**config.mk**
```make
export PLATFORM = ihp-sg13g2
export DESIGN_NAME = clk_div_multi
export DESIGN_NICKNAME = d
export VERILOG_FILES = /design/src/rtl/clk_div_pkg.sv /design/src/rtl/clk_div_chan.sv /design/src/rtl/clk_div_multi.sv
export SDC_FILE = /design/constraint.sdc
export NUM_CORES = 1
export LEC_CHECK = 0
export ABC_AREA = 1
export BUFFER_PORTS_ARGS = -buffer_cell sg13g2_buf_2
export CAP_MARGIN = 20
export CORE_ASPECT_RATIO = 2
export CORE_MARGIN = 20
export CORE_UTILIZATION = 43
export DETAILED_ROUTE_END_ITERATION = 12
export GPL_ROUTABILITY_DRIVEN = 0
export SLEW_MARGIN = 40
export SYNTH_ARGS = -nofsm -noshare
export SYNTH_HDL_FRONTEND = slang
export SYNTH_SLANG_ARGS = --single-unit
```
**constraint.sdc**
```tcl
create_clock -name clk -period 8.4 [get_ports clk]
set_clock_uncertainty 0.15 [all_clocks]
set_input_delay 0.42 -clock clk [delete_from_list [all_inputs] [get_ports clk]]
set_output_delay 0.42 -clock clk [all_outputs]
set_load 0.02 [all_outputs]
```
**src/rtl/clk_div_pkg.sv**
```systemverilog
// Shared constants and types for the multi-channel clock divider.
// Optional feature macro: CLK_DIV_MULTI_TICK_EN (per-channel toggle strobe).
package clk_div_pkg;

  localparam int CNT_W_DEF       = 25;
  localparam int DEFAULT_DIV_DEF = 12500;
  localparam int DIV_HALT        = 0;

  typedef logic [CNT_W_DEF-1:0] div_word_t;

  // Width of the channel-select field; never narrower than one bit.
  function automatic int ch_sel_w(input int n);
    return (n > 1) ? $clog2(n) : 1;
  endfunction

endpackage

```
**src/rtl/clk_div_chan.sv**
```systemverilog
// One divider channel: up-counter, active/pending divisor registers, toggle and tick.
// Tick flops exist only when CLK_DIV_MULTI_TICK_EN is defined.
module clk_div_chan
  import clk_div_pkg::*;
#(
  parameter int               CNT_W   = CNT_W_DEF,
  parameter logic [CNT_W-1:0] RST_DIV = CNT_W'(DEFAULT_DIV_DEF)
) (
  input  logic             clk,
  input  logic             rst,
  input  logic             en,
  input  logic             wr_en,
  input  logic [CNT_W-1:0] wr_div,
  output logic             clk_out,
  output logic             pending,
  output logic             tick
);

  logic [CNT_W-1:0] cnt_q, cnt_d;
  logic [CNT_W-1:0] div_q, div_d;
  logic [CNT_W-1:0] pdiv_q, pdiv_d;
  logic             pend_q, pend_d;
  logic             clk_q, clk_d;
  logic             halted_s;
  logic             tc_s;
  logic [CNT_W-1:0] next_div_s;

  // A same-cycle write takes priority over an older pending value at apply time.
  always_comb begin
    halted_s   = (div_q == CNT_W'(DIV_HALT));
    tc_s       = 1'b0;
    next_div_s = div_q;
    cnt_d      = cnt_q;
    div_d      = div_q;
    pdiv_d     = pdiv_q;
    pend_d     = pend_q;
    clk_d      = clk_q;

    if (!halted_s && en) begin
      tc_s = (cnt_q == (div_q - CNT_W'(1)));
    end else begin
      tc_s = 1'b0;
    end

    if (wr_en) begin
      next_div_s = wr_div;
    end else if (pend_q) begin
      next_div_s = pdiv_q;
    end else begin
      next_div_s = div_q;
    end

    // Halted channels have no terminal count, so any new divisor lands immediately.
    if (halted_s) begin
      cnt_d  = CNT_W'(0);
      clk_d  = 1'b0;
      div_d  = next_div_s;
      pend_d = 1'b0;
    end else if (tc_s) begin
      cnt_d  = CNT_W'(0);
      div_d  = next_div_s;
      pend_d = 1'b0;
      if (next_div_s == CNT_W'(DIV_HALT)) begin
        clk_d = 1'b0;
      end else begin
        clk_d = ~clk_q;
      end
    end else begin
      if (en) begin
        cnt_d = cnt_q + CNT_W'(1);
      end else begin
        cnt_d = cnt_q;
      end
      if (wr_en) begin
        pdiv_d = wr_div;
        pend_d = 1'b1;
      end else begin
        pdiv_d = pdiv_q;
        pend_d = pend_q;
      end
    end
  end

  always_ff @(posedge clk or posedge rst) begin
    if (rst) begin
      cnt_q  <= CNT_W'(0);
      div_q  <= RST_DIV;
      pdiv_q <= CNT_W'(0);
      pend_q <= 1'b0;
      clk_q  <= 1'b0;
    end else begin
      cnt_q  <= cnt_d;
      div_q  <= div_d;
      pdiv_q <= pdiv_d;
      pend_q <= pend_d;
      clk_q  <= clk_d;
    end
  end

  assign clk_out = clk_q;
  assign pending = pend_q;

`ifdef CLK_DIV_MULTI_TICK_EN
  logic tick_q, tick_d;

  // Strobe for the cycle that follows any change of the divided output.
  always_comb begin
    tick_d = (clk_d != clk_q);
  end

  always_ff @(posedge clk or posedge rst) begin
    if (rst) begin
      tick_q <= 1'b0;
    end else begin
      tick_q <= tick_d;
    end
  end

  assign tick = tick_q;
`else
  assign tick = 1'b0;
`endif

endmodule

```
**src/rtl/clk_div_multi.sv**
```systemverilog
// N-channel programmable clock divider with glitch-free divisor reload.
// Define CLK_DIV_MULTI_TICK_EN to enable the per-channel tick strobes.
module clk_div_multi
  import clk_div_pkg::*;
#(
  parameter int        NUM_CH      = 4,
  parameter int        CNT_W       = CNT_W_DEF,
  parameter div_word_t DEFAULT_DIV = div_word_t'(DEFAULT_DIV_DEF)
) (
  input  logic                          clk,
  input  logic                          rst,
  input  logic [NUM_CH-1:0]             en,
  input  logic                          load_en,
  input  logic [ch_sel_w(NUM_CH)-1:0]   load_ch,
  input  logic [CNT_W-1:0]              load_div,
  output logic [NUM_CH-1:0]             clk_out,
  output logic [NUM_CH-1:0]             pending,
  output logic [NUM_CH-1:0]             tick
);

  localparam int LCH_W = ch_sel_w(NUM_CH);

  logic ch_ok_s;

  // Out-of-range channel numbers are dropped here, so no channel ever sees them.
  always_comb begin
    if (int'(load_ch) < NUM_CH) begin
      ch_ok_s = 1'b1;
    end else begin
      ch_ok_s = 1'b0;
    end
  end

  for (genvar i = 0; i < NUM_CH; i++) begin : g_ch
    logic wr_s;

    assign wr_s = load_en & ch_ok_s & (load_ch == LCH_W'(i));

    clk_div_chan #(
      .CNT_W   (CNT_W),
      .RST_DIV (CNT_W'(DEFAULT_DIV))
    ) u_chan (
      .clk     (clk),
      .rst     (rst),
      .en      (en[i]),
      .wr_en   (wr_s),
      .wr_div  (load_div),
      .clk_out (clk_out[i]),
      .pending (pending[i]),
      .tick    (tick[i])
    );
  end

endmodule

```
**ihp-sg13g2_excerpts/config.mk**
```make
# From ihp-sg13g2/config.mk (excerpt)
# The design's config.mk overrides what is set with ?=.
export DONT_USE_CELLS += \
sg13g2_lgcp_1 \
sg13g2_sighold \
sg13g2_slgcp_1 \
sg13g2_dfrbp_2
export CORE_MARGIN ?= 17.5
export PLACE_DENSITY ?= 0.65
export MIN_ROUTING_LAYER    ?= Metal2
export MAX_ROUTING_LAYER    ?= Metal5
```
**ihp-sg13g2_excerpts/tech.lef**
```lef
# From ihp-sg13g2/lef/sg13g2_tech.lef (excerpt)
LAYER Metal1
  TYPE ROUTING ;
  DIRECTION HORIZONTAL ;
  PITCH 0.42 ;
  WIDTH 0.16 ;
END Metal1
LAYER Metal2
  TYPE ROUTING ;
  DIRECTION VERTICAL ;
  PITCH 0.48 ;
  WIDTH 0.20 ;
END Metal2
LAYER Metal3
  TYPE ROUTING ;
  DIRECTION HORIZONTAL ;
  PITCH 0.42 ;
  WIDTH 0.20 ;
END Metal3
LAYER Metal4
  TYPE ROUTING ;
  DIRECTION VERTICAL ;
  PITCH 0.48 ;
  WIDTH 0.20 ;
END Metal4
LAYER Metal5
  TYPE ROUTING ;
  DIRECTION HORIZONTAL ;
  PITCH 0.42 ;
  WIDTH 0.20 ;
END Metal5
# From ihp-sg13g2/lef/sg13g2_stdcell.lef (excerpt)
SITE CoreSite
  CLASS CORE ;
  SIZE 0.48 BY 3.78 ;
END CoreSite
```
**ihp-sg13g2_excerpts/setRC.tcl**
```tcl
# From ihp-sg13g2/setRC.tcl (excerpt)
# Resistance in kohm and capacitance in pF, per um of wire. Final timing uses extracted values instead.
set_layer_rc -layer Metal2 -resistance 2.53519E-03 -capacitance 1.69121E-04
set_layer_rc -layer Metal3 -resistance 1.54329E-03 -capacitance 1.82832E-04
set_layer_rc -layer Metal4 -resistance 6.31424E-04 -capacitance 1.66454E-04
set_layer_rc -layer Metal5 -resistance 6.84051E-04 -capacitance 8.57431E-05
set_wire_rc -signal -resistance 2.07259E-03 -capacitance 1.73072E-04
set_wire_rc -clock -resistance 2.48603E-03 -capacitance 1.44812E-04
```
**ihp-sg13g2_excerpts/cells.lib**
```liberty
/* An excerpt, not the whole library; the values are those that the flow read. It holds, for a
   selection of cell families, the type with the most instances after synthesis of the first run.
   Some cells of the worst setup path after layout of the first run are included. Delay tables are
   given for some arcs of that path. The other tables are samples, cut to their first index points.
   Other cells, attributes and tables are omitted. */
/* ihp-sg13g2/lib/sg13g2_stdcell_typ_1p20V_25C.lib */
library (sg13g2_stdcell_typ_1p20V_25C) {
  delay_model : table_lookup;
  capacitive_load_unit (1,pf);
  leakage_power_unit : "1pW";
  time_unit : "1ns";
  voltage_unit : "1V";
  nom_temperature : 25;
  nom_voltage : 1.2;
  operating_conditions (sg13g2_stdcell_typ_1p20V_25C) {
    process : 1;
    temperature : 25;
    voltage : 1.2;
  }
  power_lut_template (POWER_7x7ds1) {
    variable_1 : input_transition_time;
    variable_2 : total_output_net_capacitance;
  }
  lu_table_template (TIMING_DELAY_7x7ds1) {
    variable_1 : input_net_transition;
    variable_2 : total_output_net_capacitance;
  }
  power_lut_template (passive_POWER_7x1ds1) {
    variable_1 : input_transition_time;
  }
  cell (sg13g2_dfrbpq_1) {
    area : 48.9888;
    cell_leakage_power : 510.516;
    pin (Q) {
      direction : "output";
      function : "IQ";
    }
    pin (CLK) {
      direction : "input";
      capacitance : 0.00276968;
      rise_capacitance : 0.00296935;
      fall_capacitance : 0.00253673;
      internal_power () {
        rise_power (passive_POWER_7x1ds1) {
          index_1 ("0.0186, 0.0966, 0.174");
          values ( \
            "0.0110468, 0.0106605, 0.0106869" \
          );
        }
      }
    }
    pin (D) {
      direction : "input";
      capacitance : 0.00141962;
      rise_capacitance : 0.00140953;
      fall_capacitance : 0.00142972;
    }
    pin (RESET_B) {
      direction : "input";
      capacitance : 0.00508666;
      rise_capacitance : 0.00509659;
      fall_capacitance : 0.00507838;
    }
    ff (IQ,IQN) {
      clear : "RESET_B'";
      clocked_on : "CLK";
      next_state : "D";
    }
  }
  cell (sg13g2_inv_1) {
    area : 5.4432;
    cell_leakage_power : 63.0032;
    pin (Y) {
      direction : "output";
      function : "!(A)";
    }
    pin (A) {
      direction : "input";
      capacitance : 0.00286745;
      rise_capacitance : 0.0029192;
      fall_capacitance : 0.00281571;
    }
  }
  cell (sg13g2_nand2_1) {
    area : 7.2576;
    cell_leakage_power : 81.2456;
    pin (Y) {
      direction : "output";
      function : "!(A*B)";
      internal_power () {
        related_pin : "B";
        rise_power (POWER_7x7ds1) {
          index_1 ("0.0186, 0.0966, 0.174");
          index_2 ("0.001, 0.0234");
          values ( \
            "0.00191815, 0.00206323", \
            "0.00176814, 0.00192937", \
            "0.00188254, 0.00186873" \
          );
        }
      }
    }
    pin (A) {
      direction : "input";
      capacitance : 0.00288593;
      rise_capacitance : 0.00292764;
      fall_capacitance : 0.00284422;
    }
    pin (B) {
      direction : "input";
      capacitance : 0.00297812;
      rise_capacitance : 0.00309603;
      fall_capacitance : 0.0028602;
    }
  }
  cell (sg13g2_nand2_2) {
    area : 10.8864;
    pin (Y) {
      direction : "output";
      function : "!(A*B)";
      timing () {
        related_pin : "A";
        timing_sense : negative_unate;
        timing_type : combinational;
        cell_fall (TIMING_DELAY_7x7ds1) {
          index_1 ("0.0186, 0.0966, 0.174, 0.3294, 0.6408, 1.263, 2.5074");
          index_2 ("0.001, 0.0468, 0.078, 0.1296, 0.216, 0.36, 0.6");
          values ( \
            "0.027759, 0.128487, 0.194985, 0.3049, 0.488909, 0.795165, 1.30555", \
            "0.0486642, 0.169885, 0.237191, 0.347275, 0.531201, 0.837848, 1.34838", \
            "0.0604594, 0.205843, 0.277278, 0.388975, 0.572965, 0.879277, 1.39052", \
            "0.0763355, 0.262417, 0.345925, 0.467489, 0.655471, 0.962134, 1.4726", \
            "0.099341, 0.346731, 0.452737, 0.598365, 0.809961, 1.12933, 1.64114", \
            "0.131764, 0.467953, 0.607116, 0.796369, 1.05556, 1.42464, 1.97195", \
            "0.178595, 0.631576, 0.82412, 1.07624, 1.41814, 1.88283, 2.53313" \
          );
        }
      }
    }
    pin (A) {
      direction : "input";
      capacitance : 0.00559162;
      rise_capacitance : 0.00568422;
      fall_capacitance : 0.00549903;
    }
    pin (B) {
      direction : "input";
      capacitance : 0.00571313;
      rise_capacitance : 0.00595231;
      fall_capacitance : 0.00547395;
    }
  }
  cell (sg13g2_nor3_1) {
    area : 9.072;
    pin (Y) {
      direction : "output";
      function : "!(A+B+C)";
      timing () {
        related_pin : "C";
        timing_sense : negative_unate;
        timing_type : combinational;
        cell_fall (TIMING_DELAY_7x7ds1) {
          index_1 ("0.0186, 0.0966, 0.174, 0.3294, 0.6408, 1.263, 2.5074");
          index_2 ("0.001, 0.0234, 0.039, 0.0648, 0.108, 0.18, 0.3");
          values ( \
            "0.0238641, 0.073307, 0.106512, 0.161756, 0.253213, 0.406276, 0.661392", \
            "0.0474234, 0.119443, 0.155677, 0.211543, 0.303687, 0.456569, 0.71159", \
            "0.0598103, 0.153787, 0.196343, 0.257812, 0.352501, 0.50582, 0.760773", \
            "0.0751983, 0.2049, 0.259877, 0.334762, 0.441658, 0.601925, 0.857949", \
            "0.0941247, 0.279164, 0.354322, 0.453758, 0.587643, 0.774778, 1.05012", \
            "0.113784, 0.379457, 0.488376, 0.625412, 0.808695, 1.04882, 1.38001", \
            "0.127289, 0.50184, 0.662337, 0.86494, 1.12072, 1.45502, 1.88945" \
          );
        }
      }
    }
    pin (A) {
      direction : "input";
      capacitance : 0.00301098;
      rise_capacitance : 0.00297013;
      fall_capacitance : 0.00305182;
    }
    pin (B) {
      direction : "input";
      capacitance : 0.00302226;
      rise_capacitance : 0.00301265;
      fall_capacitance : 0.00303188;
    }
    pin (C) {
      direction : "input";
      capacitance : 0.00289876;
      rise_capacitance : 0.00297618;
      fall_capacitance : 0.00282134;
    }
  }
  cell (sg13g2_o21ai_1) {
    area : 9.072;
    cell_leakage_power : 126.64;
    pin (Y) {
      direction : "output";
      function : "!((A1+A2)*B1)";
    }
    pin (A1) {
      direction : "input";
      capacitance : 0.00337155;
      rise_capacitance : 0.00346418;
      fall_capacitance : 0.00327892;
    }
    pin (A2) {
      direction : "input";
      capacitance : 0.0033406;
      rise_capacitance : 0.00352754;
      fall_capacitance : 0.00315366;
    }
    pin (B1) {
      direction : "input";
      capacitance : 0.00320963;
      rise_capacitance : 0.00329962;
      fall_capacitance : 0.00311964;
    }
  }
}
```
Yosys cells after proc, flatten, opt, wreduce, memory -nomap -nowiden
Index checks and enable logic that the tools add are counted.
{ "word_totals": {"regBits": 308, "input_bits": 34, "output_inout_bits": 12, "elab_cells": 140} }
{ "op_classes": {"add_sub_neg": 8, "eq_ne": 7, "muxes": 56, "bitwise_logic": 16, "n_reduce_logical": 33} }
{ "op_table": {"columns": ["cell", "n"], "rows": [
  ["25-bit 2-to-1 mux", 28],
  ["25-bit zero test", 8],
  ["25-bit by 1-bit adder with 25-bit output, second input constant", 4],
  ["25-bit == test", 4],
  ["25-bit by 1-bit subtractor with 25-bit output, second input constant", 4],
  ["1-bit 2-to-1 mux", 28],
  ["3-bit nonzero test", 8],
  ["1-bit inverter", 12],
  ["3-bit AND reduction", 4],
  ["2-bit nonzero test", 4],
  ["1-bit AND", 4],
  ["2-bit == test, second input constant", 2],
  ["1-bit logical AND", 4],
  ["1-bit zero test", 4],
  ["2-bit by 1-bit == test with 1-bit output, second input constant", 1],
  ["2-bit zero test", 1]
]} }

Depth between registers and ports, before layout
Gate-level depths: netlist of the first run.
{ "logic_depth": {"depth_word": 7, "depth_mapped": 29, "ltp_nobuf": 25} }

Cells and area by module
From an unflattened synthesis of the first run, not the netlist that was laid out.
{ "hier_totals": {"cells_unflattened": 2488, "hier_area_um2": 33759.3} }
{ "by_module_without_submodules": {"columns": ["mod", "n_inst", "cells_each", "area_each_um2", "seq_area_each_um2"], "rows": [
  ["clk_div_chan", 4, 620, 8419.9, 3772.1],
  ["clk_div_multi", 1, 8, 79.8, 0.0]
]} }

Worst setup path after synthesis of the first run
No wires, ideal clock.
{ "synth_path": {"kind": "register -> register", "startpoint": "reg g_ch[3].u_chan.div_q[0]", "endpoint": "reg g_ch[3].u_chan.pdiv_q[14]", "setup_time_ns": 0.120, "t_arrival_ns": 2.432, "required_time_ns": 8.130, "setup_slack_ns": 5.698, "stages_incl_launch_ff": 27, "n_path_buf": 8, "synth_period_minus_slack_ns": 2.702, "path_cell_list": "dfrbpq_1 -> nor2_2 -> nand3_1 -> nor2_2 -> nand4_1 -> buf_2 -> nand3b_1 -> buf_2 -> nor2_2 -> nand4_1 -> buf_2 -> nand3b_1 -> buf_2 -> nor2_2 -> nand3_1 -> buf_2 -> o21ai_1 -> a21oi_1 -> nor2_1 -> nor2b_1 -> nand2_2 -> buf_8 -> nand3_1 -> buf_4 -> buf_8 -> nand2_1 -> nand2_1"} }
{ "synth_via": {"elab_chain_cells": 6, "word_cells_on_any_way": 9, "classes_between": "add/sub: 1; eq/ne: 1; mux: 1; bitwise: 2; reduce/logical: 4"} }
{ "synth_rtl": {"columns": ["element", "line", "text"], "rows": [
  ["start, declared", "clk_div_chan.sv:20", "logic [CNT_W-1:0] div_q, div_d;"],
  ["start signal, assigned", "clk_div_chan.sv:93", "div_q <= div_d;"],
  ["branches (longest 5 deep; another with 25-bit by 1-bit subtractor with 25-bit output)", null, null],
  ["3-bit AND reduction (no source line) (*)", null, null],
  ["end signal, assigned", "clk_div_chan.sv:94", "pdiv_q <= pdiv_d;"],
  ["end, declared", "clk_div_chan.sv:21", "logic [CNT_W-1:0] pdiv_q, pdiv_d;"]
]} }
Every way passes the cells marked *.
A chain may end at the register's enable or synchronous reset.

Final worst setup path of the first run
{ "layout_path": {"startpoint": "reg g_ch[0].u_chan.div_q[1]", "endpoint": "reg g_ch[0].u_chan.cnt_q[7]"} }
{ "layout_via": {"elab_chain_cells": 6, "word_cells_on_any_way": 9, "classes_between": "add/sub: 1; eq/ne: 1; mux: 3; reduce/logical: 4"} }
{ "layout_rtl": {"columns": ["element", "line", "text"], "rows": [
  ["start, declared", "clk_div_chan.sv:20", null],
  ["start signal, assigned", "clk_div_chan.sv:93", null],
  ["branches (longest 6 deep; another with 25-bit by 1-bit subtractor with 25-bit output)", null, null],
  ["end signal, assigned", "clk_div_chan.sv:92", "cnt_q <= cnt_d;"],
  ["end, declared", "clk_div_chan.sv:19", "logic [CNT_W-1:0] cnt_q, cnt_d;"]
]} }
Several ways; the timed one is not identified.

Use of the excerpt's cells after synthesis of the first run
{ "synth_cells_by_type": {"columns": ["cell_type", "n", "total_area_um2"], "rows": [
  ["nand2_1", 662, 4804.5],
  ["dfrbpq_1", 308, 15088.6],
  ["o21ai_1", 292, 2649.0],
  ["inv_1", 235, 1279.2],
  ["nor3_1", 101, 916.3],
  ["nand2_2", 53, 577.0],
  ["other types (29)", 987, 10421.9],
  ["total", 2638, 35736.4]
]} }

Slew, load and delay along the final worst setup path of the first run
Loads are pin plus wire capacitance. Wire resistance can move a delay away from a plain table lookup.
{ "layout_launch": {"kind": "register -> register", "launch_clock_arrival_ns": 0.2680} }
{ "layout_path_arcs": {"columns": ["cell_type", "arc", "edges", "wire_delay_in_ns", "input_slew_ns", "output_load_pF", "cell_delay_ns"], "rows": [
  ["dfrbpq_1", "CLK->Q", "rise->fall", 0.0000, 0.0247, 0.0322, 0.2312],
  ["nor2_2", "B->Y", "fall->rise", 0.0007, 0.1042, 0.0122, 0.0941],
  ["nand4_1", "A->Y", "rise->fall", 0.0001, 0.0779, 0.0250, 0.2742],
  ["nor3_2", "C->Y", "fall->rise", 0.0005, 0.2985, 0.0127, 0.1662],
  ["nand4_1", "A->Y", "rise->fall", 0.0001, 0.1468, 0.0179, 0.2430],
  ["nor2_2", "B->Y", "fall->rise", 0.0002, 0.2332, 0.0074, 0.0993],
  ["nand3_1", "A->Y", "rise->fall", 0.0001, 0.0807, 0.0159, 0.1608],
  ["nor3_2", "C->Y", "fall->rise", 0.0002, 0.1547, 0.0224, 0.1854],
  ["nand2_2", "A->Y", "rise->fall", 0.0005, 0.1821, 0.0136, 0.1017],
  ["nor2_1", "B->Y", "fall->rise", 0.0000, 0.0756, 0.0430, 0.3065],
  ["nand4_1", "A->Y", "rise->fall", 0.0004, 0.3619, 0.0182, 0.3171],
  ["nand2_1", "A->Y", "fall->rise", 0.0003, 0.2764, 0.0090, 0.1108],
  ["nand2_1", "B->Y", "rise->fall", 0.0000, 0.0893, 0.0126, 0.1112],
  ["xnor2_1", "B->Y", "fall->fall", 0.0002, 0.0898, 0.0044, 0.1155],
  ["nor2_1", "B->Y", "fall->rise", 0.0000, 0.0558, 0.0057, 0.0756],
  ["nand4_1", "D->Y", "rise->fall", 0.0001, 0.0694, 0.0376, 0.3905],
  ["nand2_1", "A->Y", "fall->rise", 0.0009, 0.4289, 0.0271, 0.2566],
  ["buf_1", "A->X", "rise->rise", 0.0001, 0.1991, 0.0477, 0.2433],
  ["buf_1", "A->X", "rise->rise", 0.0014, 0.1996, 0.0294, 0.1925],
  ["buf_1", "A->X", "rise->rise", 0.0002, 0.1262, 0.0345, 0.1882],
  ["nor3_1", "C->Y", "rise->fall", 0.0003, 0.1464, 0.0040, 0.0671]
]} }
{ "layout_path_end": {"t_arrival_ns": 4.2052, "required_time_ns": 8.4032, "setup_slack_ns": 4.1979} }

==> results of run 1 <==
## stage by stage
stage          utilization [%]  instances  worst slack [ns]  hold WS, ns
2_1_floorplan                -       2641              2.43        0.115
3_3_place_gp              42.7       2655              4.34        0.128
3_5_place_dp              42.7       2655              4.26        0.129
4_1_cts                   45.4       2705              4.26        0.137
5_1_grt                   45.4       2705              3.75        0.145
6_report                  45.4       2705              4.20        0.135
## synth_stat cells
cell type	instances	area (um^2)
nor2_1	176	1280
nor2b_2	1	12.7
inv_1	235	1280
nor3_1	101	916
nand4_1	154	1680
nand2b_2	1	14.5
and2_1	1	9.07
buf_8	29	684
nand2b_1	32	290
buf_16	3	136
tielo	1	7.26
a221oi_1	1	14.5
xor2_1	18	261
nor2_2	18	196
buf_1	161	1170
nor2b_1	24	218
nand2_1	662	4800
dfrbpq_1	308	15100
buf_2	26	236
o21ai_1	292	2650
and4_1	2	29.0
and3_1	4	50.8
a21o_1	1	12.7
nor3_2	7	114
nor4_2	1	21.8
nand3b_1	11	140
a21oi_2	1	14.5
buf_4	21	305
a21oi_1	52	472
mux2_1	8	145
inv_8	1	18.1
nor4_1	17	185
xnor2_1	140	2030
nand2_2	53	577
nand3_1	75	680
## worst register-to-register path, stage delays in order (launching register included)
cell      delay, ns
dfrbpq_1       0.23
nor2_2         0.09
nand4_1        0.27
nor3_2         0.17
nand4_1        0.24
nor2_2         0.10
nand3_1        0.16
nor3_2         0.19
nand2_2        0.10
nor2_1         0.31
nand4_1        0.32
nand2_1        0.11
nand2_1        0.11
xnor2_1        0.12
nor2_1         0.08
nand4_1        0.39
nand2_1        0.26
buf_1          0.24
buf_1          0.19
buf_1          0.19
nor3_1         0.07
## cells by family after synthesis
family / count (synthesis) / synth area share, %
xor gates and xnor gates: 158 / 6.42
muxes: 8 / 0.406
buffers and inverters: 476 / 10.7
DFF: 308 / 42.2
other: 1 / 0.0203
and+or+nand+nor: 1340 / 31.4
AOI/OAI and AO/OA: 347 / 8.85
## routing by layer
layer   global-route usage, %  routed length, um  up-vias
Metal3                   11.3              26600      795
Metal4                  0.877               6830        9
Metal2                   26.1              42800     8110
Metal5                      0                 77        -
Metal1                      -                  -     8901
## area by class of cell
type	instances	area [um^2]	area share, %
Sequential cell	308	15100	40.4
Clock buffer	49	2220	5.95
Multi-Input combinational cell	1853	16800	45.0
Clock inverter	1	10.9	0.0291
Inverter	236	1300	3.47
Tie cell	4	29.0	0.0777
Timing Repair Buffer	254	1920	5.13
## flip-flops by register name, summed over array words and instances (netlist names)
signal               cells
g_ch.u_chan.cnt_q      100
g_ch.u_chan.div_q      100
g_ch.u_chan.pdiv_q     100
g_ch.u_chan.clk_out      4
g_ch.u_chan.pending      4
## cells in the final DEF, fill, tap and decap left out
cell,count
and3_1,4
mux2_1,8
nand3_1,75
a21o_1,1
nor4_1,17
buf_16,49
nand2b_1,32
buf_2,41
tielo,4
o21ai_1,292
nand2_1,662
nand2b_2,1
a221oi_1,1
and2_1,1
and4_1,2
nor2_1,176
inv_8,1
nor4_2,1
nor3_1,101
nand3b_1,11
buf_1,213
inv_4,1
a21oi_1,52
xnor2_1,140
nand2_2,53
xor2_1,18
nand4_1,154
a21oi_2,1
dfrbpq_1,308
nor2_2,18
nor2b_1,24
nor3_2,7
nor2b_2,1
inv_1,235
## power groups by stage
stage | combinational [W] | sequential, W | clock [W]
global placement | 0.000470 | 0.00227 | 0
floorplan | 0.000397 | 0.00227 | 0
global route | 0.000546 | 0.00227 | 0.00136
CTS | 0.000484 | 0.00226 | 0.00131
detailed placement | 0.000481 | 0.00227 | 0
finish | 0.000486 | 0.00226 | 0.00130
## path summary, 6_finish.rpt
kind	endpoint	slack (ns)	cells past startpoint	start
worst max-delay path	g_ch[0].u_chan.cnt_q[7]$_DFFE_PP0P_	4.20	20	g_ch[0].u_chan.div_q[1]$_DFFE_PP0P_
worst min-delay path	g_ch[0].u_chan.pdiv_q[18]$_DFFE_PP0P_	0.13	2	g_ch[0].u_chan.pdiv_q[18]$_DFFE_PP0P_
worst max register to register	g_ch[0].u_chan.cnt_q[7]$_DFFE_PP0P_	4.20	20	g_ch[0].u_chan.div_q[1]$_DFFE_PP0P_
worst min register to register	g_ch[0].u_chan.pdiv_q[18]$_DFFE_PP0P_	0.13	2	g_ch[0].u_chan.pdiv_q[18]$_DFFE_PP0P_
max in group asynchronous	g_ch[0].u_chan.cnt_q[23]$_DFFE_PP0P_	6.03	9	rst
min in group asynchronous	g_ch[3].u_chan.div_q[23]$_DFFE_PP0P_	0.28	2	rst
==> flow_metrics.env, run 1 <==
export IMPL_status="finished clean"
export IMPL_synth_cells=2638
export IMPL_nFillCells=5050
export IMPL_yosysSeqAreaShare_pct=42.2
export IMPL_maxCapViolations=0
export IMPL_cts_path_max_buffers=3
export IMPL_power_w=0.00405
export IMPL_die_w_um=244
export IMPL_routed_via_density=6.59
export IMPL_drt_wl_total_um=76300
export IMPL_ys_warn_count=1
export IMPL_power_frac_clock_pct=32.1
export IMPL_io_pins=46
export IMPL_cts_tree="done"
export IMPL_path_class="register to register"
export IMPL_worstPathCellList="nor2_2 -> nand4_1 -> nor3_2 -> nand4_1 -> nor2_2 -> nand3_1 -> nor3_2 -> nand2_2 -> nor2_1 -> nand4_1 -> nand2_1 -> nand2_1 -> xnor2_1 -> nor2_1 -> nand4_1 -> nand2_1 -> buf_1 -> buf_1 -> buf_1 -> nor3_1"
export IMPL_gr_total_overflow=0
export IMPL_cpLargestDelayFamily="simple AND/OR/NAND/NOR gates"
export IMPL_dieArea_um2=109000
export IMPL_max_freq_ghz=0.238
export IMPL_p_per_area_nw_per_um2=108
export IMPL_setup_tns_final_ns=0
export IMPL_p_leak_nw=2970
export IMPL_clock_latency_ns=0.27
export IMPL_grt_total_usage_pct=9.20
export IMPL_dpl_cell_area_um2=35100
export IMPL_hpwlAfterDp_um=61200
export IMPL_die_y_um=448
export IMPL_path_common_cell="nand4_1"
export IMPL_clockRootBuffer="buf_16"
export IMPL_required_ns=8.40
export IMPL_syn_area_um2=35700
export IMPL_finalMaxSlewViolations=0
export IMPL_layout_area_overhead_vs_synth_pct=4.60
export IMPL_row_count=107
export IMPL_drv_fanout=0
export IMPL_cts_resized=0
export IMPL_setup_viol_count_final=0
export IMPL_min_path_type="register to register"
export IMPL_start_util_pct=43.4
export IMPL_clk_pin_slew_ns=0.03
export IMPL_pwr_share_seq_pct=55.9
export IMPL_core_um2=82300
export IMPL_drtAntennaViolNets=0
export IMPL_rsz0062_at_grt="no"
export IMPL_h_tree_depth=3
export IMPL_hold_viol=0
export IMPL_internal_power_w=0.00323
export IMPL_vdd_drop_max_uv=2940
export IMPL_slowest_delay_ns=0.39
export IMPL_post_cts_repair_setup_buffers=0
export IMPL_numPortBuffers=41
export IMPL_period_needed_ns=4.20
export IMPL_crit_slowest_cell="nand4_1"
export IMPL_ys_seq_elements=308
export IMPL_antennaDiodeCount=0
export IMPL_drive_gt1_share_pct=6.43
export IMPL_wl_per_cell_um=28.2
export IMPL_ys_types=35
export IMPL_finalCritPeriodShare_pct=50.0
export IMPL_power_frac_comb_pct=12.0
export IMPL_worst_setup_path_start_kind="register"
export IMPL_cp_num_buf_inv=3
export IMPL_cts_sinks=308
export IMPL_tightestPinTransition_ns=0.589
export IMPL_cts_hold_buf=0
export IMPL_grt_pass1_wl_um=117000
export IMPL_grt_pass1_vias=16500
export IMPL_p_sw_share_pct=20.2
export IMPL_p_switching_w=0.000819
export IMPL_nets=2739
export IMPL_crit_arrival_ns=4.21
export IMPL_numCtsBuffers=48
export IMPL_antenna_found_initial=0
export IMPL_slew_headroom_pct=76.5
export IMPL_worstPathMaxFanout=8
export IMPL_vias=17800
export IMPL_drtIter0Drc=1338
export IMPL_grt_max_degree=9
export IMPL_final_area_um2=37400
export IMPL_syn_avg_cell_area_um2=13.5
export IMPL_end_kind="register"
export IMPL_firstDrtPassIters=5
export IMPL_drc=0
export IMPL_taps=0
Note: power is estimated with default switching activity, not from simulation.
==> run 2, diff against run 1 <==
==> constraint.sdc (replaced) <==
create_clock -name clk -period 4 [get_ports clk]
set_clock_uncertainty 0.15 [all_clocks]
set_input_delay 0.2 -clock clk [delete_from_list [all_inputs] [get_ports clk]]
set_output_delay 0.2 -clock clk [all_outputs]
set_load 0.02 [all_outputs]
==> run 2 against run 1 <==
Cell count grew 0.96%. Flip-flop and latch count is the same. Global-route usage is essentially flat. Routed wire length grew 0.53%. Highest routed layer unchanged. Worst setup slack lost 3.7 ns. Maximum frequency grew 20%. Register-to-register slack lost 3.7 ns. First-iteration DRC count grew 2.7%. Hold slack lost 0.090 ns. Count of clock-buffer cells in the layout is the same. Sequential power grew 110%. Critical path type unchanged.
==> flow_metrics.env, run 2 (synthesis results as in run 1) <==
export IMPL_drv_fanout=0
export IMPL_drive_gt1_share_pct=6.70
export IMPL_p_per_area_nw_per_um2=226
export IMPL_status="finished clean"
export IMPL_holdWs_ns=0.0444
export IMPL_timing_rr_end="g_ch[1].u_chan.pdiv_q[22]$_DFFE_PP0P_"
export IMPL_drt_metal2_wl_um=44000
export IMPL_dieArea_um2=109000
export IMPL_finalMaxSlewViolations=0
export IMPL_drc=0
export IMPL_vias=17800
export IMPL_endpoint="g_ch[1].u_chan.pdiv_q[22]$_DFFE_PP0P_"
export IMPL_drt_wl_total_um=76700
export IMPL_clockRootBuffer="buf_16"
export IMPL_start_util_pct=43.4
export IMPL_grt_max_degree=9
export IMPL_finalCritPeriodShare_pct=87.5
export IMPL_setup_viol_count_final=0
export IMPL_hold_viol=0
export IMPL_routed_via_density=6.51
export IMPL_cp_num_buf_inv=4
export IMPL_nets=2765
export IMPL_setup_tns_final_ns=0
export IMPL_worst_setup_path_start_kind="register"
export IMPL_wl_per_cell_um=28.1
export IMPL_layout_common_cells="nand2_1, dfrbpq_1, o21ai_1"
export IMPL_taps=0
export IMPL_top_layer="Metal5"
export IMPL_cpLargestDelayFamily="simple AND/OR/NAND/NOR gates"
export IMPL_power_w=0.00850
export IMPL_slowest_delay_ns=0.23
export IMPL_end_kind="register"
export IMPL_cts_sinks=308
export IMPL_drtIter0Drc=1374
export IMPL_worstPathCellList="nor2_2 -> nand3_1 -> nor2_1 -> nand2_2 -> nor2_2 -> nand3_1 -> nor2_1 -> nand2_2 -> nor2_2 -> nand4_1 -> buf_1 -> nor3_2 -> buf_1 -> nand4_1 -> xnor2_1 -> nand2_1 -> nand2_1 -> nor3_1 -> nand3_1 -> nand3_1 -> buf_2 -> buf_1 -> nand2_1 -> nand2_1"
export IMPL_antennaDiodeCount=0
export IMPL_final_common_cell="nand2_1"
export IMPL_rsz0062_at_grt="no"
export IMPL_grt_total_usage_pct=9.21
export IMPL_grt_pass1_vias=16500
export IMPL_required_ns=4.00
export IMPL_dpl_cell_area_um2=35300
export IMPL_crit_slowest_cell="nand3_1"
export IMPL_grt_pass1_wl_um=117000
export IMPL_wl_metal3_um=26500
export IMPL_r2r_cells=24
export IMPL_metal4_length_um=6140
export IMPL_tightestPinTransition_ns=0.577
export IMPL_clock_latency_ns=0.27
export IMPL_p_leak_nw=2960
export IMPL_worstPathMaxFanout=8
export IMPL_numCtsBuffers=48
export IMPL_gr_total_overflow=0
export IMPL_min_path_type="input port to register"
export IMPL_die_y_um=448
export IMPL_crit_arrival_ns=3.50
export IMPL_h_tree_depth=3
export IMPL_hpwlAfterDp_um=61000
export IMPL_top_regs="g_ch.u_chan.cnt_q (100), g_ch.u_chan.div_q (100), g_ch.u_chan.pdiv_q (100)"
export IMPL_rr_startpoint="g_ch[1].u_chan.div_q[1]$_DFFE_PP0P_"
export IMPL_numPortBuffers=41
export IMPL_period_needed_ns=3.50
export IMPL_path_class="register to register"
export IMPL_clk_pin_slew_ns=0.03
export IMPL_vdd_drop_max_uv=5830
export IMPL_slew_headroom_pct=77.0
export IMPL_cts_path_max_buffers=3
export IMPL_post_route_util_pct=45.8
export IMPL_core_um2=82300
export IMPL_die_w_um=244
export IMPL_cts_tree="done"
export IMPL_drtAntennaViolNets=0
export IMPL_row_count=107
export IMPL_setup_worst_path_start="g_ch[1].u_chan.div_q[1]$_DFFE_PP0P_"
export IMPL_layout_area_overhead_vs_synth_pct=5.44
export IMPL_io_pins=46
export IMPL_final_area_um2=37700
export IMPL_antenna_found_initial=0
export IMPL_max_freq_ghz=0.286
export IMPL_firstDrtPassIters=5
export IMPL_maxCapViolations=0
export IMPL_r2r_slack_ns=0.50
export IMPL_critical_path_depth=24
[run 2: cell types whose count changed in the layout (fill, tap and decap cells not counted), moves of 2 or more]
cell	change
dlygate4sd3_1	+9
buf_4	+2
buf_2	+5
buf_1	+10
[run 2: routing by layer]
metal / vias to the layer above / global-route usage, %
Metal3: 727 / 11.2
Metal4: 12 / 0.814
Metal5: - / 0
Metal2: 8102 / 26.4
Metal1: 8945 / -
[run 2: stage by stage]
stage	instances	worst slack, ns
4_1_cts	2730	0.420
6_report	2731	0.500
2_1_floorplan	2641	0.820
5_1_grt	2731	0.0975
3_3_place_gp	2672	0.547
3_5_place_dp	2672	0.441
[run 2: how the worst min path moves through the flow]
stage / depth (start not counted) / startpoint / endpoint
floorplan: 2 / g_ch[1].u_chan.pdiv_q[18]$_DFFE_PP0P_ / g_ch[1].u_chan.pdiv_q[18]$_DFFE_PP0P_
global placement: 2 / g_ch[3].u_chan.pdiv_q[5]$_DFFE_PP0P_ / g_ch[3].u_chan.pdiv_q[5]$_DFFE_PP0P_
detailed placement: 2 / g_ch[2].u_chan.pdiv_q[11]$_DFFE_PP0P_ / g_ch[2].u_chan.pdiv_q[11]$_DFFE_PP0P_
CTS: 3 / load_div[2] / g_ch[3].u_chan.pdiv_q[2]$_DFFE_PP0P_
global route: 3 / load_div[2] / g_ch[3].u_chan.pdiv_q[2]$_DFFE_PP0P_
finish: 3 / load_div[0] / g_ch[0].u_chan.pdiv_q[0]$_DFFE_PP0P_
[run 2: worst min-delay path: stages]
cell,delay (ns)
buf_2,0.11
nand4_1,0.07
nand2_1,0.05
[run 2: report_power, final]
part	switching (W)	internal, W	total [W]
Clock	0.000942	0.00178	0.00273
Combinational	0.000603	0.000426	0.00103
Sequential	0.000176	0.00457	0.00474
Total	0.00172	0.00678	0.00850
[run 2: area by class of cell]
class,count,area [um^2]
multi-input cells,1853,16800
flip-flops and latches,308,15100
repair buffers,280,2210
fillers,5046,44600
inverters,236,1300
clock buffers,49,2220
clock inverters,1,10.9
tie cells,4,29.0
[run 2: repair_timing]
item                                   CTS  global route
endpoints found under the hold margin   17             2
hold buffers                             8             1
resized for setup                        0             1
setup endpoints to repair                0            11
setup buffers                            0             0
==> run 3, diff against run 2 <==
--- a/config.mk
+++ b/config.mk
@@ -13,7 +13,9 @@
 export CORE_UTILIZATION = 43
 export DETAILED_ROUTE_END_ITERATION = 12
 export GPL_ROUTABILITY_DRIVEN = 0
+export HOLD_SLACK_MARGIN = 0.15
 export SLEW_MARGIN = 40
 export SYNTH_ARGS = -nofsm -noshare
 export SYNTH_HDL_FRONTEND = slang
+export SYNTH_HIERARCHICAL = 1
 export SYNTH_SLANG_ARGS = --single-unit
==> run 3 against run 2 <==
Count of clock-buffer cells in the layout unchanged. Non-clock buffer count is 79 higher. Cell area increased by 1.9%. Synthesized area is 5.5% lower. Sequential share of layout area down 0.76 points. Register-to-register slack improved by 0.11 ns. Core utilization up 3.6 points. Sequential power decreased by 3%.
==> flow_metrics.env, run 3 <==
export IMPL_row_count=104
export IMPL_yosysSeqAreaShare_pct=44.7
export IMPL_vdd_drop_max_uv=6500
export IMPL_die_y_um=436
export IMPL_finalMaxSlewViolations=0
export IMPL_setup_worst_path_start="g_ch[3].u_chan/div_q[0]$_DFFE_PP0P_"
export IMPL_r2r_slack_ns=0.61
export IMPL_drc=0
export IMPL_nets=2803
export IMPL_grt_pass1_wl_um=105000
export IMPL_drtAntennaViolNets=0
export IMPL_hpwlAfterDp_um=51400
export IMPL_wl_metal3_um=23100
export IMPL_synth_top_cells_by_count="nand2_1, inv_1, dfrbpq_1"
export IMPL_synth_cells=2488
export IMPL_slowest_delay_ns=0.37
export IMPL_numPortBuffers=41
export IMPL_die_w_um=238
export IMPL_worst_setup_path_start_kind="register"
export IMPL_rr_startpoint="g_ch[3].u_chan/div_q[0]$_DFFE_PP0P_"
export IMPL_yosysTopAreaCell="dfrbpq_1"
export IMPL_grt_total_usage_pct=8.37
export IMPL_max_freq_ghz=0.295
export IMPL_path_common_cell="nand2_1"
export IMPL_synthTopCellsByArea="dfrbpq_1, nand2_1, a21oi_1"
export IMPL_synth_most_common_cell="nand2_1"
export IMPL_endpoint="g_ch[3].u_chan/pdiv_q[24]$_DFFE_PP0P_"
export IMPL_core_um2=77700
export IMPL_crit_slowest_cell="dlygate4sd3_1"
export IMPL_p_leak_nw=2650
export IMPL_routed_via_density=6.21
export IMPL_antenna_found_initial=0
export IMPL_grt_max_degree=9
export IMPL_synth_flop_cell="dfrbpq_1"
export IMPL_period_needed_ns=3.39
export IMPL_antennaDiodeCount=0
export IMPL_taps=0
export IMPL_min_path_type="register to register"
export IMPL_drv_fanout=0
export IMPL_p_per_area_nw_per_um2=213
export IMPL_metal4_length_um=4350
export IMPL_synth_nets=2522
export IMPL_cts_path_max_buffers=3
export IMPL_cp_num_buf_inv=3
export IMPL_clk_pin_slew_ns=0.02
export IMPL_setup_tns_final_ns=0
export IMPL_required_ns=4.00
export IMPL_worstPathMaxFanout=8
export IMPL_ys_warn_count=7
export IMPL_status="finished clean"
export IMPL_r2r_cells=18
export IMPL_post_cts_repair_setup_buffers=0
export IMPL_syn_avg_cell_area_um2=13.6
export IMPL_numCtsBuffers=48
export IMPL_critical_path_depth=18
export IMPL_layout_common_cells="nand2_1, inv_1, dfrbpq_1"
export IMPL_synth_top_cell_area_share_pct=44.7
export IMPL_clock_latency_ns=0.28
export IMPL_maxCapViolations=0
export IMPL_dieArea_um2=104000
export IMPL_layout_area_overhead_vs_synth_pct=13.8
export IMPL_cts_sinks=308
export IMPL_tightestPinTransition_ns=0.388
export IMPL_finalCritPeriodShare_pct=84.7
export IMPL_cts_tree="done"
export IMPL_dp_cells=2616
export IMPL_worstPathCellList="nor2_2 -> nand4_1 -> nor3_2 -> nand4_1 -> nor3_2 -> nand4_1 -> nand3_1 -> nand2_1 -> nor2b_1 -> nand2_1 -> nor2_1 -> nand2_2 -> nand3_1 -> buf_1 -> buf_1 -> nand2_1 -> nand2_1 -> dlygate4sd3_1"
export IMPL_io_pins=46
export IMPL_setup_viol_count_final=0
export IMPL_start_util_pct=43.4
export IMPL_ys_seq_elements=308
export IMPL_layout_cells_non_filler=2769
export IMPL_clockRootBuffer="buf_16"
export IMPL_gr_total_overflow=0
export IMPL_syn_area_um2=33800
export IMPL_rsz0062_at_grt="no"
export IMPL_drtIter0Drc=1090
export IMPL_slew_headroom_pct=84.5
export IMPL_path_class="register to register"
export IMPL_crit_arrival_ns=3.39
export IMPL_hold_viol=0
export IMPL_cts_resized=0
export IMPL_vias=17200
export IMPL_drive_gt1_share_pct=5.78
export IMPL_drt_wl_total_um=66500
export IMPL_firstDrtPassIters=5
export IMPL_end_kind="register"
export IMPL_h_tree_depth=3
export IMPL_cpLargestDelayFamily="simple AND/OR/NAND/NOR gates"
export IMPL_final_common_cell="nand2_1"
export IMPL_top_regs="g_ch.u_chan/cnt_q (100), g_ch.u_chan/div_q (100), g_ch.u_chan/pdiv_q (100)"
export IMPL_wl_per_cell_um=24.0
export IMPL_timing_rr_end="g_ch[3].u_chan/pdiv_q[24]$_DFFE_PP0P_"
export IMPL_holdWs_ns=0.144
export IMPL_grt_pass1_vias=16300
export IMPL_ys_types=30
export IMPL_drt_metal2_wl_um=39000
==> run 3: cell count changes after synthesis, moves of 85 or more <==
cell,delta
o21ai_1,-244
inv_1,+102
nand2_1,-174
buf_1,-93
a21oi_1,+192
nor2_1,+85
==> run 3: worst min-delay path by stage <==
stage,to,cells after the start,slack [ns],startpoint
2_1_floorplan,g_ch[0].u_chan/pdiv_q[0]$_DFFE_PP0P_,2,0.12,g_ch[0].u_chan/pdiv_q[0]$_DFFE_PP0P_
3_3_place_gp,g_ch[1].u_chan/clk_out$_DFFE_PP0P_,1,0.12,g_ch[1].u_chan/clk_out$_DFFE_PP0P_
6_report,g_ch[1].u_chan/clk_out$_DFFE_PP0P_,1,0.14,g_ch[1].u_chan/clk_out$_DFFE_PP0P_
5_1_grt,g_ch[3].u_chan/pdiv_q[15]$_DFFE_PP0P_,2,0.16,g_ch[3].u_chan/pdiv_q[15]$_DFFE_PP0P_
4_1_cts,g_ch[0].u_chan/pdiv_q[6]$_DFFE_PP0P_,2,0.15,g_ch[0].u_chan/pdiv_q[6]$_DFFE_PP0P_
3_5_place_dp,g_ch[1].u_chan/pdiv_q[3]$_DFFE_PP0P_,2,0.13,g_ch[1].u_chan/pdiv_q[3]$_DFFE_PP0P_
==> run 3: worst register-to-register path, stage delays in order, from the launching register on <==
cell           delay, ns
dfrbpq_1            0.21
nor2_2              0.11
nand4_1             0.30
nor3_2              0.25
nand4_1             0.27
nor3_2              0.22
nand4_1             0.22
nand3_1             0.09
nand2_1             0.06
nor2b_1             0.08
nand2_1             0.06
nor2_1              0.10
nand2_2             0.15
nand3_1             0.17
buf_1               0.16
buf_1               0.18
nand2_1             0.08
nand2_1             0.04
dlygate4sd3_1       0.37
==> run 3: metal layers <==
layer   vias to the layer above  part of all wire, %  track usage (%)
Metal1                     8950                    -                -
Metal2                     7731                   59             24.4
Metal3                      507                   35             10.3
Metal4                       13                  6.5            0.414
Metal5                        -                0.047                0
==> run 3: kinds of logic (layout without fill, tap and decap cells) <==
| group | after synthesis | after routing | share of synthesized area [%] |
|---|---|---|---|
| and+or+nand+nor | 1206 | 1206 | 30.1 |
| xor gates and xnor gates | 128 | 128 | 5.50 |
| buffers and inverters | 470 | 751 | 9.15 |
| AOI/OAI and AO/OA | 372 | 372 | 10.4 |
| DFF | 308 | 308 | 44.7 |
| other | 4 | 4 | 0.0860 |
==> run 3: through the flow <==
step | setup WS (ns) | util (%) | instance area, um^2 | total power [W]
2_1_floorplan | 1.90 | - | 33800 | 0.00513
3_3_place_gp | 0.873 | 44.4 | 34500 | 0.00531
3_5_place_dp | 0.829 | 44.4 | 34500 | 0.00533
4_1_cts | 0.598 | 49.4 | 38400 | 0.00819
5_1_grt | 0.221 | 49.4 | 38400 | 0.00843
6_report | 0.613 | 49.4 | 38400 | 0.00817
==> run 3: what timing repair did <==
item | 4_1_cts | 5_1_grt
hold endpoints to repair | 138 | 0
setup endpoints to repair | 0 | 0
hold buffers | 103 | 0
==> run 3: area by class of cell <==
cell class,instances,area [um^2]
Multi-Input combinational cell,1706,15600
Sequential cell,308,15100
Clock inverter,1,10.9
Timing Repair Buffer,359,3610
Inverter,342,1890
Clock buffer,49,2220
Tie cell,4,29.0
Fill cell,4623,39300
==> run 3: report_power, final <==
group | switching [W] | internal, W
combinational | 0.000425 | 0.000423
clock | 0.000920 | 0.00178
sequential | 0.000145 | 0.00447
total | 0.00149 | 0.00667
